**config.mk**
```make
export PLATFORM = asap7
export DESIGN_NAME = rram_cmd_sequencer
export DESIGN_NICKNAME = d
export VERILOG_FILES = /design/src/rtl/rram_cmd_sequencer_pkg.sv /design/src/rtl/rram_we_strobe.sv /design/src/rtl/rram_cmd_sequencer.sv
export SDC_FILE = /design/constraint.sdc
export NUM_CORES = 1
export LEC_CHECK = 0
export BUFFER_PORTS_ARGS = -buffer_cell BUFx2_ASAP7_75t_R
export CORE_MARGIN = 1
export CORE_UTILIZATION = 35
export CORNER = TC
export CTS_CLUSTER_SIZE = 30
export DETAILED_ROUTE_END_ITERATION = 10
export PLACE_DENSITY = 0.58
export SYNTH_ARGS = -nofsm -noshare
export SYNTH_HDL_FRONTEND = slang
export SYNTH_HIERARCHICAL = 1
export SYNTH_MINIMUM_KEEP_SIZE = 0
export SYNTH_SLANG_ARGS = --single-unit
```
**constraint.sdc**
```tcl
# times in ps, capacitances in fF
create_clock -name clk -period 395 [get_ports clk]
set_input_delay 79 -clock clk [delete_from_list [all_inputs] [get_ports clk]]
set_output_delay 79 -clock clk [all_outputs]
set_load 1 [all_outputs]
```
**src/rtl/rram_cmd_sequencer_pkg.sv**
```systemverilog
// Shared encodings and default strobe timing for the RRAM command/address/data
// nibble interface, used by the host sequencer and the chip-side model.
package rram_cmd_sequencer_pkg;

    typedef enum logic [2:0] {
        ST_IDLE    = 3'd0,
        ST_CE_LEAD = 3'd1,
        ST_SETUP   = 3'd2,
        ST_WE_LO   = 3'd3,
        ST_HOLD    = 3'd4,
        ST_NEXT    = 3'd5,
        ST_FINISH  = 3'd6
    } state_e;

    typedef enum logic [1:0] {
        PH_CMD  = 2'd0,
        PH_ADDR = 2'd1,
        PH_DATA = 2'd2
    } phase_e;

    localparam int DEF_ADDR_NIBBLES = 2;
    localparam int DEF_T_SETUP      = 1;
    localparam int DEF_T_WP         = 2;
    localparam int DEF_T_HOLD       = 1;

    // Counter reload for a dwell of t cycles: the counter expires when it reads zero.
    function automatic logic [3:0] reloadVal(input int t);
        return 4'(t - 1);
    endfunction

endpackage

```
**src/rtl/rram_we_strobe.sv**
```systemverilog
// Write-strobe timing engine: owns the dwell counter and the transaction state,
// produces WE and flags the end of each nibble's HOLD window.
module rram_we_strobe
    import rram_cmd_sequencer_pkg::*;
#(
    parameter int T_SETUP = DEF_T_SETUP,
    parameter int T_WP    = DEF_T_WP,
    parameter int T_HOLD  = DEF_T_HOLD
) (
    input  logic   clk,
    input  logic   rst_n,
    input  logic   i_start,
    input  logic   i_more,
    output logic   o_we,
    output state_e o_state,
    output logic   o_loadNibble,
    output logic   o_nibbleDone
);

    state_e     r_state;
    state_e     w_stateNext;
    logic [3:0] r_cnt;
    logic [3:0] w_cntNext;
    logic       r_we;
    logic       w_cntZero;

    assign w_cntZero = (r_cnt == 4'd0);

    // NEXT takes no cycle: the decision to start another nibble or finish is
    // folded into the exit of HOLD.
    always_comb begin
        w_stateNext = r_state;
        case (r_state)
            ST_IDLE:    if (i_start)  w_stateNext = ST_CE_LEAD;
            ST_CE_LEAD: if (w_cntZero) w_stateNext = ST_SETUP;
            ST_SETUP:   if (w_cntZero) w_stateNext = ST_WE_LO;
            ST_WE_LO:   if (w_cntZero) w_stateNext = ST_HOLD;
            ST_HOLD:    if (w_cntZero) w_stateNext = i_more ? ST_SETUP : ST_FINISH;
            ST_FINISH:  w_stateNext = ST_IDLE;
            default:    w_stateNext = ST_IDLE;
        endcase

        w_cntNext = w_cntZero ? r_cnt : r_cnt - 4'd1;
        if (w_stateNext != r_state) begin
            case (w_stateNext)
                ST_CE_LEAD, ST_SETUP: w_cntNext = reloadVal(T_SETUP);
                ST_WE_LO:             w_cntNext = reloadVal(T_WP);
                ST_HOLD:              w_cntNext = reloadVal(T_HOLD);
                default:              w_cntNext = 4'd0;
            endcase
        end

        o_loadNibble = (w_stateNext == ST_SETUP) && (r_state != ST_SETUP);
        o_nibbleDone = (r_state == ST_HOLD) && w_cntZero;
    end

    always_ff @(posedge clk or negedge rst_n) begin
        if (!rst_n) begin
            r_state <= ST_IDLE;
            r_cnt   <= 4'd0;
            r_we    <= 1'b1;
        end else begin
            r_state <= w_stateNext;
            r_cnt   <= w_cntNext;
            r_we    <= (w_stateNext != ST_WE_LO);
        end
    end

    assign o_we    = r_we;
    assign o_state = r_state;

endmodule

```
**src/rtl/rram_cmd_sequencer.sv**
```systemverilog
// Host-side transmitter: accepts one request and serialises command, optional
// address and optional data nibbles onto the chip's IO/CE/WE/CLE/ALE pins.
module rram_cmd_sequencer
    import rram_cmd_sequencer_pkg::*;
#(
    parameter int ADDR_NIBBLES = DEF_ADDR_NIBBLES,
    parameter int T_SETUP      = DEF_T_SETUP,
    parameter int T_WP         = DEF_T_WP,
    parameter int T_HOLD       = DEF_T_HOLD
) (
    input  logic                      clk,
    input  logic                      rst_n,
    input  logic                      req_valid,
    output logic                      req_ready,
    input  logic [3:0]                req_cmd,
    input  logic                      req_has_addr,
    input  logic [4*ADDR_NIBBLES-1:0] req_addr,
    input  logic                      req_has_data,
    input  logic [3:0]                req_data,
    output logic                      busy,
    output logic                      done,
    output logic [3:0]                IO,
    output logic                      CE,
    output logic                      WE,
    output logic                      CLE,
    output logic                      ALE
);

    localparam logic [1:0] LAST_IDX = 2'(ADDR_NIBBLES - 1);

    logic                      r_ready;
    logic                      r_busy;
    logic                      r_done;
    logic [3:0]                r_io;
    logic                      r_ce;
    logic                      r_cle;
    logic                      r_ale;
    logic [3:0]                r_cmd;
    logic                      r_hasAddr;
    logic [4*ADDR_NIBBLES-1:0] r_addr;
    logic                      r_hasData;
    logic [3:0]                r_data;
    phase_e                    r_phase;
    logic [1:0]                r_idx;

    logic                      w_accept;
    logic                      w_more;
    logic                      w_loadNibble;
    logic                      w_nibbleDone;
    logic                      w_finish;
    logic                      w_we;
    state_e                    w_state;
    phase_e                    w_nextPhase;
    logic [1:0]                w_nextIdx;
    logic [3:0]                w_nibble;

    assign w_accept = req_valid && r_ready;
    assign w_finish = w_nibbleDone && !w_more;

    rram_we_strobe #(
        .T_SETUP (T_SETUP),
        .T_WP    (T_WP),
        .T_HOLD  (T_HOLD)
    ) u_strobe (
        .clk          (clk),
        .rst_n        (rst_n),
        .i_start      (w_accept),
        .i_more       (w_more),
        .o_we         (w_we),
        .o_state      (w_state),
        .o_loadNibble (w_loadNibble),
        .o_nibbleDone (w_nibbleDone)
    );

    // Whether another nibble follows the one currently on the bus, and which.
    always_comb begin
        w_more = 1'b0;
        case (r_phase)
            PH_CMD:  w_more = r_hasAddr || r_hasData;
            PH_ADDR: w_more = (r_idx != LAST_IDX) || r_hasData;
            default: w_more = 1'b0;
        endcase

        w_nextPhase = PH_CMD;
        w_nextIdx   = 2'd0;
        if (w_nibbleDone) begin
            case (r_phase)
                PH_CMD:  w_nextPhase = r_hasAddr ? PH_ADDR : PH_DATA;
                PH_ADDR: begin
                    if (r_idx != LAST_IDX) begin
                        w_nextPhase = PH_ADDR;
                        w_nextIdx   = r_idx + 2'd1;
                    end else begin
                        w_nextPhase = PH_DATA;
                    end
                end
                default: w_nextPhase = PH_DATA;
            endcase
        end

        w_nibble = 4'd0;
        case (w_nextPhase)
            PH_CMD:  w_nibble = r_cmd;
            PH_DATA: w_nibble = r_data;
            PH_ADDR: begin
                for (int i = 0; i < ADDR_NIBBLES; i++) begin
                    if (w_nextIdx == 2'(i)) w_nibble = r_addr[4*i +: 4];
                end
            end
            default: w_nibble = 4'd0;
        endcase
    end

    always_ff @(posedge clk or negedge rst_n) begin
        if (!rst_n) begin
            r_cmd     <= 4'd0;
            r_hasAddr <= 1'b0;
            r_addr    <= '0;
            r_hasData <= 1'b0;
            r_data    <= 4'd0;
        end else if (w_accept) begin
            r_cmd     <= req_cmd;
            r_hasAddr <= req_has_addr;
            r_addr    <= req_addr;
            r_hasData <= req_has_data;
            r_data    <= req_data;
        end
    end

    // IO/CLE/ALE move only when a SETUP window opens or the transaction finishes.
    always_ff @(posedge clk or negedge rst_n) begin
        if (!rst_n) begin
            r_ready <= 1'b1;
            r_busy  <= 1'b0;
            r_done  <= 1'b0;
            r_io    <= 4'd0;
            r_ce    <= 1'b1;
            r_cle   <= 1'b0;
            r_ale   <= 1'b0;
            r_phase <= PH_CMD;
            r_idx   <= 2'd0;
        end else begin
            r_done <= 1'b0;
            if (w_accept) begin
                r_ready <= 1'b0;
                r_busy  <= 1'b1;
                r_ce    <= 1'b0;
            end
            if (w_loadNibble) begin
                r_phase <= w_nextPhase;
                r_idx   <= w_nextIdx;
                r_io    <= w_nibble;
                r_cle   <= (w_nextPhase == PH_CMD);
                r_ale   <= (w_nextPhase == PH_ADDR);
            end
            if (w_finish) begin
                r_ce   <= 1'b1;
                r_cle  <= 1'b0;
                r_ale  <= 1'b0;
                r_io   <= 4'd0;
                r_done <= 1'b1;
            end
            if (w_state == ST_FINISH) begin
                r_ready <= 1'b1;
                r_busy  <= 1'b0;
            end
        end
    end

    assign req_ready = r_ready;
    assign busy      = r_busy;
    assign done      = r_done;
    assign IO        = r_io;
    assign CE        = r_ce;
    assign WE        = w_we;
    assign CLE       = r_cle;
    assign ALE       = r_ale;

endmodule
```
## Yosys cells after proc, flatten, opt, wreduce, memory -nomap -nowiden

Cells that the tools add are included.

- $add $sub $neg: 2
- Equal/unequal tests: 16
- Muxes and demuxes: 33
- Reduce and logical (&&, ||, !) cells: 15

Operators by type and width:

| cell | number |
|---|---|
| $mux W4 | 6 |
| $mux W3 | 6 |
| $pmux W3 S5 | 1 |
| $eq A3 B2 Y1 const B | 4 |
| $mux W2 | 6 |
| $pmux W4 S3 | 1 |
| $mux W1 | 11 |
| $eq A2 B1 Y1 const B | 3 |
| $eq A3 B3 Y1 const B | 2 |
| $logic_not A2 Y1 | 3 |
| $ne A3 B2 Y1 const B | 2 |
| $reduce_bool A2 Y1 | 3 |
| $logic_and A1 B1 Y1 | 4 |
| $logic_not A4 Y1 | 1 |
| $pmux W2 S2 | 1 |
| $sub A4 B1 Y4 const B | 1 |
| $eq A3 B1 Y1 const B | 1 |
| $logic_not A3 Y1 | 1 |
| $ne A3 B3 Y1 | 1 |
| $add A2 B1 Y2 const B | 1 |
| $eq A2 B2 Y1 const B | 1 |
| $logic_or A1 B1 Y1 | 2 |
| $ne A2 B1 Y1 const B | 1 |
| $ne A2 B2 Y1 const B | 1 |
| 2 further kinds | 2 |

- Bits in registers: 40
- Bits of input ports: 21
- Output and inout bits: 11

## Longest topological paths before layout

Gate-level depths: netlist (run 1).

- Depth after elaboration: 10
- Mapped depth: 10

## Hierarchy

Netlist (run 1), hierarchy kept.

Modules (own cells, without submodules):

| module | times used | cells each | area each (sq um) | sequential area each (sq um) |
|---|---|---|---|---|
| rram_cmd_sequencer | 1 | 155 | 24.013 | 12.131 |
| rram_we_strobe | 1 | 50 | 6.926 | 3.033 |

## Worst setup path before layout (run 1)

Ideal clock, no wire load.

- Path kind: register to register
- From: register r_idx[0]
- To: register r_phase[0]
- Library setup time: 8.8 ps
- Arrival: 300.4 ps
- Data required time: 386.2 ps
- Slack: 85.9 ps
- Cell stages (with the launch flop): 11
- Period minus slack after synthesis: 309.1 ps
- Cell sequence: DFFASRHQNx1 BUFx12f NOR2x2 AOI22x1 OA21x2 AO21x1 AND3x1 BUFx2 INVx1 NOR2x1 AO21x1

- Longest elaborated chain between the ends: 8
- Elaborated cells between the ends (all ways): 11

Ends and longest elaborated chain:

| element | line | source |
|---|---|---|
| start, declared | rram_cmd_sequencer.sv:44 | `logic [1:0] r_idx;` |
| start signal, assigned | rram_cmd_sequencer.sv:151 | `r_idx <= w_nextIdx;` |
| $ne A2 B1 Y1 | rram_cmd_sequencer.sv:80 | `PH_ADDR: w_more = (r_idx != LAST_IDX) \|\| r_hasData;` |
| $logic_or A1 B1 Y1 | rram_cmd_sequencer.sv:80 |  |
| $pmux W1 S2 | rram_cmd_sequencer.sv:78 | `case (r_phase)` |
| via w_more | rram_cmd_sequencer.sv:47 | `logic w_more;` |
| $mux W3 (2 in series) | rram_we_strobe.sv:38 | `ST_HOLD: if (w_cntZero) w_stateNext = i_more ? ST_SETUP : ST_FINISH;` |
| $pmux W3 S5 | rram_we_strobe.sv:33 | `case (r_state)` |
| $eq A3 B2 Y1 | rram_we_strobe.sv:53 | `o_loadNibble = (w_stateNext == ST_SETUP) && (r_state != ST_SETUP);` |
| $logic_and A1 B1 Y1 | rram_we_strobe.sv:53 |  |
| via w_loadNibble | rram_cmd_sequencer.sv:48 | `logic w_loadNibble;` |
| end signal, assigned | rram_cmd_sequencer.sv:150 | `r_phase <= w_nextPhase;` |
| end, declared | rram_cmd_sequencer.sv:43 | `phase_e r_phase;` |

The timed path passes the listed nets, and every way through them passes these cells.
A chain may end at the register's enable or synchronous reset.

## Final worst setup path (run 1)

- From: register u_strobe.r_state[2], in the netlist u_strobe/o_state[2]
- To: register r_io[3], in the netlist IO[3]

- Longest elaborated chain between the ends: 9
- Elaborated cells between the ends (all ways): 29

Ends and longest elaborated chain:

| element | line | source |
|---|---|---|
| start, declared | rram_we_strobe.sv:20 | `state_e r_state;` |
| start signal, assigned | rram_we_strobe.sv:63 | `r_state <= w_stateNext;` |
| $eq A3 B3 Y1 * | rram_we_strobe.sv:54 | `o_nibbleDone = (r_state == ST_HOLD) && w_cntZero;` |
| $logic_and A1 B1 Y1 * | rram_we_strobe.sv:54 |  |
| via w_nibbleDone | rram_cmd_sequencer.sv:49 | `logic w_nibbleDone;` |
| $mux W2 | rram_cmd_sequencer.sv:86 | `if (w_nibbleDone) begin` |
| $logic_not A2 Y1 | rram_cmd_sequencer.sv:107 | `if (w_nextIdx == 2'(i)) w_nibble = r_addr[4*i +: 4];` |
| $mux W4 (2 in series) | rram_cmd_sequencer.sv:107 |  |
| $pmux W4 S3 | rram_cmd_sequencer.sv:102 | `case (w_nextPhase)` |
| $mux W4 | rram_cmd_sequencer.sv:149 | `if (w_loadNibble) begin` |
| $mux W4 | rram_cmd_sequencer.sv:156 | `if (w_finish) begin` |
| end signal, assigned | rram_cmd_sequencer.sv:152 | `r_io <= w_nibble;` |
| end, declared | rram_cmd_sequencer.sv:34 | `logic [3:0] r_io;` |

Mark *: on every way through the listed nets, which the timed path passes. The rest lies on a longest branch. The select of a mux whose other input is x is not followed.

==> impl_metrics.yaml, run 1 <==
drt:
  route.antenna.remaining_nets: 0
  vias_per_cell: 5.90
  routed_wl_um: 548
  num_vias: 2048
  drt_pre_antenna_iters: 3
  wl_per_cell_um: 1.58
  drcViolationCount: 0
  first_iter_violations: 40
timing:
  least_margin_pin_slew_ps: 94.7
  maxSlewHeadroom_pct: 70.4
  final_setup_viols: 0
  final-max-slew-violation-count: 0
  final.min_clock_period_ps: 306
  rsz_0062_raised_after_global_routing: "no"
  final_hold_viol_count: 0
  fin_setup_tns_ps: 0
  final.setup_skew_ps: 5.90
  post-route-period-util_pct: 77.6
  max_freq_mhz: 3260
clocking:
  holdBufCountCts: 0
  tritoncts: "built"
  clock_tree.buffer_depth: 2
  post_cts_resized: 0
  clock_latency_ps: 56
  clockRootBuffer: "BUFx2_ASAP7_75t_R"
  total_number_of_clock_tree_sinks: 40
  clock_tree.htree_level_count: 2
  cts.repair_timing.setup_buffer_count: 0
  tritoncts.num_buffers: 5
  cts.reportedPaths.clkPinSlew_ps: 39
worst_setup_path:
  ff2ff_path_depth: 7
  worstPathMaxFanout: 7
  timing.setup.critical_path_class: "reg -> reg"
  worstReg2RegStart: "u_strobe/o_state[2]"
  ff2ff_setup_slack_ps: 89
  cp.required_ps: 432
  timing.critical_path.to_type: "register"
  regToRegEndpoint: "IO[3]"
  worstPathArrival_ps: 343
  crit_path_start_kind: "register"
floorplan:
  floorplan.die.width_um: 11.4
  die-area_sq_um: 130
  placementRows: 34
  boundaryPins: 32
  die_height_um: 11.4
  core_area_sq_um: 85.8
  initial_utilization_pct: 36.1
layout:
  syn2layout_area_growth_pct: 19.7
  count_of_non_filler_cells_in_the_finished_layout: 347
  diodes: 0
  design.final.nets: 299
  layout_common_cells: "DFFASRHQNx1_ASAP7_75t_R (40), TIEHIx1_ASAP7_75t_R (40), BUFx2_ASAP7_75t_R (36)"
  postLayoutCoreUtil_pct: 43.2
  post_route_cells_drive_above_1_share_pct: 30.5
global_routing:
  via_count_of_the_first_global_routing_pass: 1837
  grt_max_degree: 29
  grt_first_pass_wirelength_um: 888
  global_route.overflow_total: 0
  grtUsageTotal_pct: 5.17
synth:
  summed_instance_area_of_the_synthesized_netlist_sq_um: 30.9
  synth_seq_cells: 40
  synth.yosys.seq_area_share_pct: 49.0
  ys_types: 33
  synth_area_per_cell_sq_um: 0.151
  netlist_instances: 205
  yosys_warnings: 33
status:
  run_status: "completed"
hold_path:
  hold_path_class: "in -> async"
placement:
  routability_congestion_estimate_from_global_placement: 0.556
  placed_cells: 339
  port-buffer-count: 31
  place.detailed.hpwl_um: 409
job:
  max_cap_viol_count: 0
pwr:
  cellPowerDensity_mw_per_mm2: 4190
  peakVddDrop_v: 0.00103
  leakage_dissipation_uw: 0.0291
## cells in the mapped netlist
cell,count,area (sq um)
AO21x2_ASAP7_75t_R,1,0.102
TIEHIx1_ASAP7_75t_R,2,0.0875
INVx3_ASAP7_75t_R,1,0.0729
AO21x1_ASAP7_75t_R,30,2.62
AOI221x1_ASAP7_75t_R,5,1.02
OA21x2_ASAP7_75t_R,12,1.22
OAI22x1_ASAP7_75t_R,3,0.437
AO31x2_ASAP7_75t_R,4,0.933
AOI22x1_ASAP7_75t_R,1,0.146
NAND2x2_ASAP7_75t_R,1,0.146
NOR2x2_ASAP7_75t_R,1,0.146
OR3x1_ASAP7_75t_R,2,0.175
AND2x2_ASAP7_75t_R,5,0.437
AO32x1_ASAP7_75t_R,4,0.467
INVx2_ASAP7_75t_R,6,0.350
BUFx2_ASAP7_75t_R,4,0.292
AND4x1_ASAP7_75t_R,2,0.204
XNOR2x2_ASAP7_75t_R,1,0.160
AND3x1_ASAP7_75t_R,11,0.962
NOR2x1_ASAP7_75t_R,15,1.31
OR5x1_ASAP7_75t_R,4,0.467
DFFASRHQNx1_ASAP7_75t_R,40,15.2
XOR2x2_ASAP7_75t_R,1,0.160
INVx1_ASAP7_75t_R,25,1.09
BUFx3_ASAP7_75t_R,2,0.175
NAND2x1_ASAP7_75t_R,8,0.700
BUFx6f_ASAP7_75t_R,3,0.437
OA211x2_ASAP7_75t_R,3,0.350
AO221x1_ASAP7_75t_R,2,0.292
AOI21x1_ASAP7_75t_R,1,0.117
NOR3x1_ASAP7_75t_R,1,0.160
BUFx12f_ASAP7_75t_R,1,0.262
OR2x2_ASAP7_75t_R,3,0.262
## how the worst max path moves through the flow
stage | cells past startpoint | endpoint | slack [ps] | from
CTS | 7 | IO[3] | 86 | u_strobe/o_state[2]
detailed placement | 7 | IO[3] | 90 | u_strobe/o_state[2]
global placement | 7 | IO[1] | 94 | u_strobe/o_state[2]
finish | 7 | IO[3] | 89 | u_strobe/o_state[2]
global route | 7 | IO[0] | 78 | u_strobe/o_state[2]
floorplan | 10 | r_phase[0] | 86 | r_idx[0]
## power by group
part	switching [uW]	total (uW)	internal [uW]
Sequential	0	77.5	77.5
Clock	42.6	68.4	25.8
Combinational	6.24	9.07	2.81
## state kept, by name, indices dropped and copies added, names as in the netlist, 2 cells and up
register,cells
IO,4
r_cmd,4
r_idx,2
r_phase,2
r_addr,8
u_strobe/o_state,3
r_data,4
u_strobe/r_cnt,4
## stage by stage
stage	setup WS [ps]	hold WS (ps)	instance area, sq um	power [uW]
3_5_place_dp	89.8	64.4	36.3	89.7
5_1_grt	78.5	25.4	37.0	160
2_1_floorplan	85.9	52.3	32.6	83.3
4_1_cts	85.8	26.6	37.0	157
3_3_place_gp	94.2	62.8	36.3	89.6
6_report	88.5	25.4	37.0	155
## cell type report
class	instances	area, sq um
multi-input cells	121	13.0
flip-flops and latches	40	15.2
tie cells	40	1.75
well taps	68	1.98
clock inverters	2	0.160
clock buffers	6	0.569
fillers	485	48.7
inverters	32	1.52
repair buffers	38	2.87
## routing by layer
layer | up-vias | wire (um) | global-route usage [%]
M6 | 0 | 0 | 0
M7 | - | 0 | 0
M2 | 1135 | 239 | 13.1
M3 | 88 | 248 | 8.78
M4 | 20 | 40 | 1.71
M5 | 0 | 20 | 1.99
M1 | 805 | - | -
## cell families after synthesis
| family | share of synthesized area (%) |
|---|---|
| AO/OA/AOI/OAI | 24.9 |
| XOR/XNOR | 1.04 |
| buffers and inverters | 8.67 |
| flip-flops | 49.0 |
| other | 0.283 |
| AND/OR/NAND/NOR | 16.1 |
## critical path, cell delays in order (launching register included)
cell and delay (ps):
DFFASRHQNx1_ASAP7_75t_R 86, INVx2_ASAP7_75t_R 26, AND2x2_ASAP7_75t_R 29, AND3x1_ASAP7_75t_R 38, NAND2x1_ASAP7_75t_R 12, AO221x1_ASAP7_75t_R 50
AO21x1_ASAP7_75t_R 31, AOI221x1_ASAP7_75t_R 15
(Power assumes the default switching activity.)
==> inputs of run 2 (changes only) <==
--- a/config.mk
+++ b/config.mk
@@ -11,7 +11,7 @@
 export CORNER = TC
 export CTS_CLUSTER_SIZE = 30
 export DETAILED_ROUTE_END_ITERATION = 10
-export PLACE_DENSITY = 0.58
+export PLACE_DENSITY = 0.6
 export SYNTH_ARGS = -nofsm -noshare
 export SYNTH_HDL_FRONTEND = slang
 export SYNTH_HIERARCHICAL = 1
==> constraint.sdc (replaced) <==
# times in ps, capacitances in fF
create_clock -name clk -period 260 [get_ports clk]
set_input_delay 52 -clock clk [delete_from_list [all_inputs] [get_ports clk]]
set_output_delay 52 -clock clk [all_outputs]
set_load 1 [all_outputs]
==> run 2 against run 1 <==
The flow now finishes with violations (negative setup slack). Combinational power up 55%. Setup slack worse by 97 ps. Critical path depth up 1. Global-route usage up 0.46 points. Hold slack worse by 21 ps.
==> impl_metrics.yaml, run 2 (same netlist as run 1, synthesis figures left out) <==
clocking:
  tritoncts: "built"
  clock_latency_ps: 53
  holdBufCountCts: 0
  clock_tree.buffer_depth: 2
  tritoncts.num_buffers: 5
  clock_tree.htree_level_count: 2
  clockRootBuffer: "BUFx2_ASAP7_75t_R"
  cts.reportedPaths.clkPinSlew_ps: 38
  total_number_of_clock_tree_sinks: 40
global_routing:
  global_route.overflow_total: 0
  gr-usage-m3_pct: 10.5
  global_route.peak_usage_layer: "M2"
  grtUsageTotal_pct: 5.63
  via_count_of_the_first_global_routing_pass: 2062
  m4_routing_resource_usage_after_global_routing_pct: 1.83
  grt_first_pass_wirelength_um: 963
  grt.m2_usage_pct: 13.5
  grt_max_degree: 28
drt:
  first_iter_violations: 41
  drcViolationCount: 0
  drt-m2-wl_um: 251
  routed_wl_um: 586
  drt_pre_antenna_iters: 4
  wl_m4_um: 40
  wl_per_cell_um: 1.57
  num_vias: 2196
  m3_routed_wl_um: 276
  vias_per_cell: 5.87
  route.antenna.remaining_nets: 0
floorplan:
  initial_utilization_pct: 36.1
  core_area_sq_um: 85.8
  floorplan.die.width_um: 11.4
  boundaryPins: 32
  placementRows: 34
  die_height_um: 11.4
  die-area_sq_um: 130
worst_setup_path:
  total_buffers_and_inverters_traversed_by_the_critical_path: 1
  timing.setup.critical_path_class: "reg -> reg"
  crit_path_max_incr_delay_ps: 77
  worstPathArrival_ps: 307
  worstPathCellList: "BUFx3, AOI22x1, OA21x2, AO21x1, AND3x4, OA21x2, OA21x2, AOI221x1"
  worstReg2RegStart: "r_phase[0]"
  cpLargestDelayFamily: "compound AO/OA/AOI/OAI gates"
  timing.critical_path.to_type: "register"
  ff2ff_path_depth: 8
  ff2ff_setup_slack_ps: -8
  worstPathMaxFanout: 5
  crit_path_start_kind: "register"
  cp.required_ps: 298
  regToRegEndpoint: "IO[1]"
  crit_top_cell: "OA21x2_ASAP7_75t_R"
  crit_slowest_cell: "DFFASRHQNx1_ASAP7_75t_R"
timing:
  final-max-slew-violation-count: 0
  post-route-period-util_pct: 103
  rsz_0062_raised_after_global_routing: "yes"
  least_margin_pin_slew_ps: 101
  worst_hold_slack_ps: 4.41
  final.setup_skew_ps: 5.17
  maxSlewHeadroom_pct: 68.6
  final_setup_viols: 10
  final_hold_viol_count: 0
  final.setup.worst_slack_ps: -8.20
  max_freq_mhz: 3730
  final.min_clock_period_ps: 268
placement:
  dp_worst_setup_slack_ps: -35.9
  place.detailed.hpwl_um: 436
  routability_congestion_estimate_from_global_placement: 0.515
  placed_cells: 358
  port-buffer-count: 31
layout:
  diodes: 0
  top_register: "r_addr"
  area_occupied_by_multi_input_gates_sq_um: 13.6
  count_of_non_filler_cells_in_the_finished_layout: 374
  sequential_cell_area_sq_um: 15.2
  design.final.nets: 326
  largest_register_ffs: 8
  syn2layout_area_growth_pct: 29.7
  postLayoutCoreUtil_pct: 46.8
  layout.filler_cells: 462
  layout_common_cells: "DFFASRHQNx1_ASAP7_75t_R (40), TIEHIx1_ASAP7_75t_R (40), BUFx2_ASAP7_75t_R (37)"
  post_route_cells_drive_above_1_share_pct: 37.9
hold_path:
  hold_path_class: "in -> async"
pwr:
  peakVddDrop_v: 0.00224
  power_uw: 233
  cellPowerDensity_mw_per_mm2: 5800
  leakage_dissipation_uw: 0.0363
status:
  run_status: "finished, violations left"
  failed_checks: "negative setup slack"
job:
  max_cap_viol_count: 0
-- run 2: repair_timing --
item | CTS | global route
cloned | 1 | 0
pin swaps | 8 | 15
setup endpoints to repair | 11 | 10
gates resized for setup | 5 | 3
setup buffers | 6 | 1
-- run 2: layout make-up --
class	count	area share [%]
flip-flops and latches	40	37.8
tie cells	40	4.36
well taps	68	4.94
clock buffers	7	1.60
inverters	32	4.00
clock inverters	1	0.182
multi-input cells	122	33.8
repair buffers	64	13.3
-- run 2: where the power goes --
group,leakage [uW],internal [uW],switching [uW]
Sequential,0.00661,118,0
Combinational,0.0289,4.51,9.54
Clock,0.000793,41.0,59.8
Total,0.0363,163,69.3
-- run 2: routing by layer --
layer  vias up  part of all wire (%)
M1         861                     -
M2        1212                    43
M3         107                    47
M4          16                   6.8
M5           0                   3.1
M6           0                     0
M7           -                     0
-- run 2: worst reg2reg max path: stages, from the launching register on --
cell                     delay, ps
DFFASRHQNx1_ASAP7_75t_R         77
BUFx3_ASAP7_75t_R               26
AOI22x1_ASAP7_75t_R              9
OA21x2_ASAP7_75t_R              28
AO21x1_ASAP7_75t_R              28
AND3x4_ASAP7_75t_R              34
OA21x2_ASAP7_75t_R              19
OA21x2_ASAP7_75t_R              18
AOI221x1_ASAP7_75t_R            15
-- run 2: worst max path at each step --
stage          slack (ps)    endpoint               from  cells past startpoint
2_1_floorplan         -27       IO[0]  u_strobe/r_cnt[0]                      8
4_1_cts                -5       IO[1]         r_phase[0]                      8
3_5_place_dp          -36       IO[3]         r_phase[0]                      8
5_1_grt               -12  r_phase[0]  u_strobe/r_cnt[1]                      7
3_3_place_gp          -29       IO[3]         r_phase[0]                      8
6_report               -8       IO[1]         r_phase[0]                      8
-- run 2: metrics by stage --
stage / area [sq um] / TNS [ps]
2_1_floorplan: 32.9 / -136
3_3_place_gp: 38.3 / -243
3_5_place_dp: 38.3 / -301
4_1_cts: 39.9 / -29.8
5_1_grt: 40.1 / -91.6
6_report: 40.1 / -50.2
==> inputs of run 3 (changes only) <==
--- a/config.mk
+++ b/config.mk
@@ -5,15 +5,14 @@
 export SDC_FILE = /design/constraint.sdc
 export NUM_CORES = 1
 export LEC_CHECK = 0
+export ABC_CLOCK_PERIOD_IN_PS = 340
 export BUFFER_PORTS_ARGS = -buffer_cell BUFx2_ASAP7_75t_R
 export CORE_MARGIN = 1
 export CORE_UTILIZATION = 35
 export CORNER = TC
 export CTS_CLUSTER_SIZE = 30
 export DETAILED_ROUTE_END_ITERATION = 10
-export PLACE_DENSITY = 0.6
+export PLACE_DENSITY = 0.58
 export SYNTH_ARGS = -nofsm -noshare
 export SYNTH_HDL_FRONTEND = slang
-export SYNTH_HIERARCHICAL = 1
-export SYNTH_MINIMUM_KEEP_SIZE = 0
 export SYNTH_SLANG_ARGS = --single-unit
==> constraint.sdc (replaced) <==
# times in ps, capacitances in fF
create_clock -name clk -period 340 [get_ports clk]
set_input_delay 68 -clock clk [delete_from_list [all_inputs] [get_ports clk]]
set_output_delay 68 -clock clk [all_outputs]
set_load 1 [all_outputs]
==> run 3 against run 2 <==
Sequential power is 35% lower. Critical path depth is 5 lower. The run now ends clean. Cell count shrank 7.5%. Core utilization fell by 3.7 points. Largest cell class unchanged. Register-to-register slack better by 68 ps. Critical endpoint is now req_ready.
==> impl_metrics.yaml, run 3 <==
status:
  run_status: "completed"
floorplan:
  die-area_sq_um: 131
  die_height_um: 11.5
  boundaryPins: 32
  initial_utilization_pct: 36.3
  core_area_sq_um: 86.3
  placementRows: 34
  floorplan.die.width_um: 11.5
global_routing:
  grtUsageTotal_pct: 5.55
  grt_first_pass_wirelength_um: 945
  via_count_of_the_first_global_routing_pass: 1875
  grt.m2_usage_pct: 14.7
  global_route.peak_usage_layer: "M2"
  gr-usage-m3_pct: 9.45
  grt_max_degree: 31
  global_route.overflow_total: 0
  m4_routing_resource_usage_after_global_routing_pct: 1.80
drt:
  drcViolationCount: 0
  drt_pre_antenna_iters: 3
  route.antenna.remaining_nets: 0
  m3_routed_wl_um: 261
  vias_per_cell: 6.25
  wl_per_cell_um: 1.73
  routed_wl_um: 597
  num_vias: 2162
  drt-m2-wl_um: 264
  first_iter_violations: 53
  wl_m4_um: 54
pwr:
  cellPowerDensity_mw_per_mm2: 4370
  peakVddDrop_v: 0.00125
  leakage_dissipation_uw: 0.0285
clocking:
  clock_tree.buffer_depth: 2
  tritoncts.num_buffers: 5
  cts.repair_timing.setup_buffer_count: 0
  clockRootBuffer: "BUFx2_ASAP7_75t_R"
  tritoncts: "built"
  clock_latency_ps: 53
  holdBufCountCts: 0
  post_cts_resized: 0
  clock_tree.htree_level_count: 2
  total_number_of_clock_tree_sinks: 40
  cts.reportedPaths.clkPinSlew_ps: 36
timing:
  final-max-slew-violation-count: 0
  final_hold_viol_count: 0
  maxSlewHeadroom_pct: 58.6
  final.setup.worst_slack_ps: 45.9
  fin_setup_tns_ps: 0
  least_margin_pin_slew_ps: 133
  final_setup_viols: 0
  final.min_clock_period_ps: 294
  rsz_0062_raised_after_global_routing: "no"
  final.setup_skew_ps: 4.88
  post-route-period-util_pct: 86.5
  max_freq_mhz: 3400
worst_setup_path:
  timing.critical_path.to_type: "output port"
  timing.setup.critical_path_class: "reg -> out"
  crit_path_start_kind: "register"
  worstPathCellList: "INVx1, BUFx3, BUFx2"
  cp.required_ps: 272
  ff2ff_setup_slack_ps: 60
  worstPathArrival_ps: 226
  crit_path_max_incr_delay_ps: 60
  worstPathMaxFanout: 17
  crit_slowest_cell: "DFFASRHQNx1_ASAP7_75t_R"
layout:
  design.final.nets: 298
  post_route_cells_drive_above_1_share_pct: 29.9
  layout_common_cells: "DFFASRHQNx1_ASAP7_75t_R (40), TIEHIx1_ASAP7_75t_R (40), BUFx2_ASAP7_75t_R (38)"
  sequential_cell_area_sq_um: 15.2
  layout.filler_cells: 446
  top_register: "r_addr"
  final_design_area_no_fill_sq_um: 37.2
  postLayoutCoreUtil_pct: 43.1
  syn2layout_area_growth_pct: 18.8
  largest_register_ffs: 8
  diodes: 0
  area_occupied_by_multi_input_gates_sq_um: 13.2
synth:
  async_reset_ff_share_pct: 100
  synth_top_cell_area_share_pct: 48.5
  summed_instance_area_of_the_synthesized_netlist_sq_um: 31.3
  netlist_instances: 208
  synth.top_cells.by_area: "DFFASRHQNx1_ASAP7_75t_R (48%), AO21x1_ASAP7_75t_R (6.4%), AND3x1_ASAP7_75t_R (5.3%), INVx1_ASAP7_75t_R (5.0%), OA31x2_ASAP7_75t_R (4.2%)"
  yosys_warnings: 1
  synth_area_per_cell_sq_um: 0.150
  synth_seq_cells: 40
  synth_area_leader_cell: "DFFASRHQNx1_ASAP7_75t_R"
  ys_types: 34
  synth.yosys.seq_area_share_pct: 48.5
  synth_commonest_cells: "DFFASRHQNx1_ASAP7_75t_R (40), INVx1_ASAP7_75t_R (36), AO21x1_ASAP7_75t_R (23)"
  synthMostInstantiatedCell: "DFFASRHQNx1_ASAP7_75t_R"
  ys_dominant_reg_cell: "DFFASRHQNx1_ASAP7_75t_R"
placement:
  dp_worst_setup_slack_ps: 66.7
  place.detailed.hpwl_um: 440
  postPlaceCellArea_sq_um: 36.5
  routability_congestion_estimate_from_global_placement: 0.578
  port-buffer-count: 31
hold_path:
  hold_path_class: "in -> reg"
job:
  max_cap_viol_count: 0
## run 3: changes by cell type after synthesis, moves of 5 or more
cell                 before  now
AND4x2_ASAP7_75t_R        0    5
INVx1_ASAP7_75t_R        25   36
AO221x2_ASAP7_75t_R       0    6
BUFx2_ASAP7_75t_R         4    9
INVx2_ASAP7_75t_R         6    0
OA21x2_ASAP7_75t_R       12    7
AND3x1_ASAP7_75t_R       11   19
AO21x1_ASAP7_75t_R       30   23
NOR2x1_ASAP7_75t_R       15    2
OA31x2_ASAP7_75t_R        0    6
## run 3: per-layer routing
layer | up-vias | share of wire [%]
M7 | - | 0
M6 | 0 | 0
M5 | 0 | 2.8
M4 | 14 | 9.0
M3 | 127 | 44
M2 | 1192 | 44
M1 | 829 | -
## run 3: stage by stage
| stage | total power, uW | cells | hold slack, ps |
|---|---|---|---|
| after global placement | 91.4 | 338 | 69.9 |
| after detailed placement | 91.5 | 338 | 69.6 |
| after CTS | 164 | 346 | 28.8 |
| after floorplan | 84.2 | 247 | 41.3 |
| final | 162 | 346 | 29.7 |
| after global routing | 169 | 346 | 25.1 |
## run 3: layout make-up
cell class	count	share of cell area (%)
sequential	40	40.8
inverter	37	4.43
tie	40	4.71
timing repair buffer	36	7.26
multi-input combinational	117	35.6
clock buffer	8	1.84
tap	68	5.34
## run 3: cells by family after synthesis
| family | after synthesis | synth area share [%] |
|---|---|---|
| xor gates and xnor gates | 2 | 1.03 |
| and+or+nand+nor | 53 | 17.5 |
| buffers and inverters | 50 | 9.04 |
| AOI/OAI and AO/OA | 62 | 23.8 |
| other | 1 | 0.140 |
| DFF | 40 | 48.5 |
## run 3: worst paths after layout
kind,endpoint,cells past startpoint,startpoint
min in group asynchronous,done,1,rst_n
max,req_ready,3,req_ready
max in group asynchronous,r_cmd[2],2,rst_n
min reg2reg,r_cmd[2],2,r_cmd[2]
min,r_addr[3],2,req_addr[3]
max reg2reg,IO[2],4,r_phase[0]
## run 3: critical path, delay by kind of cell (launching register included)
kind / cells / cell delay (ps)
buffers and inverters: 3 / 107
DFF: 1 / 60
## run 3: power breakdown
part	total, uW	internal, uW	leakage (uW)	switching [uW]
sequential	77.0	77.0	0.00580	0
combinational	11.5	3.49	0.0219	7.96
clock	73.8	30.5	0.000716	43.3
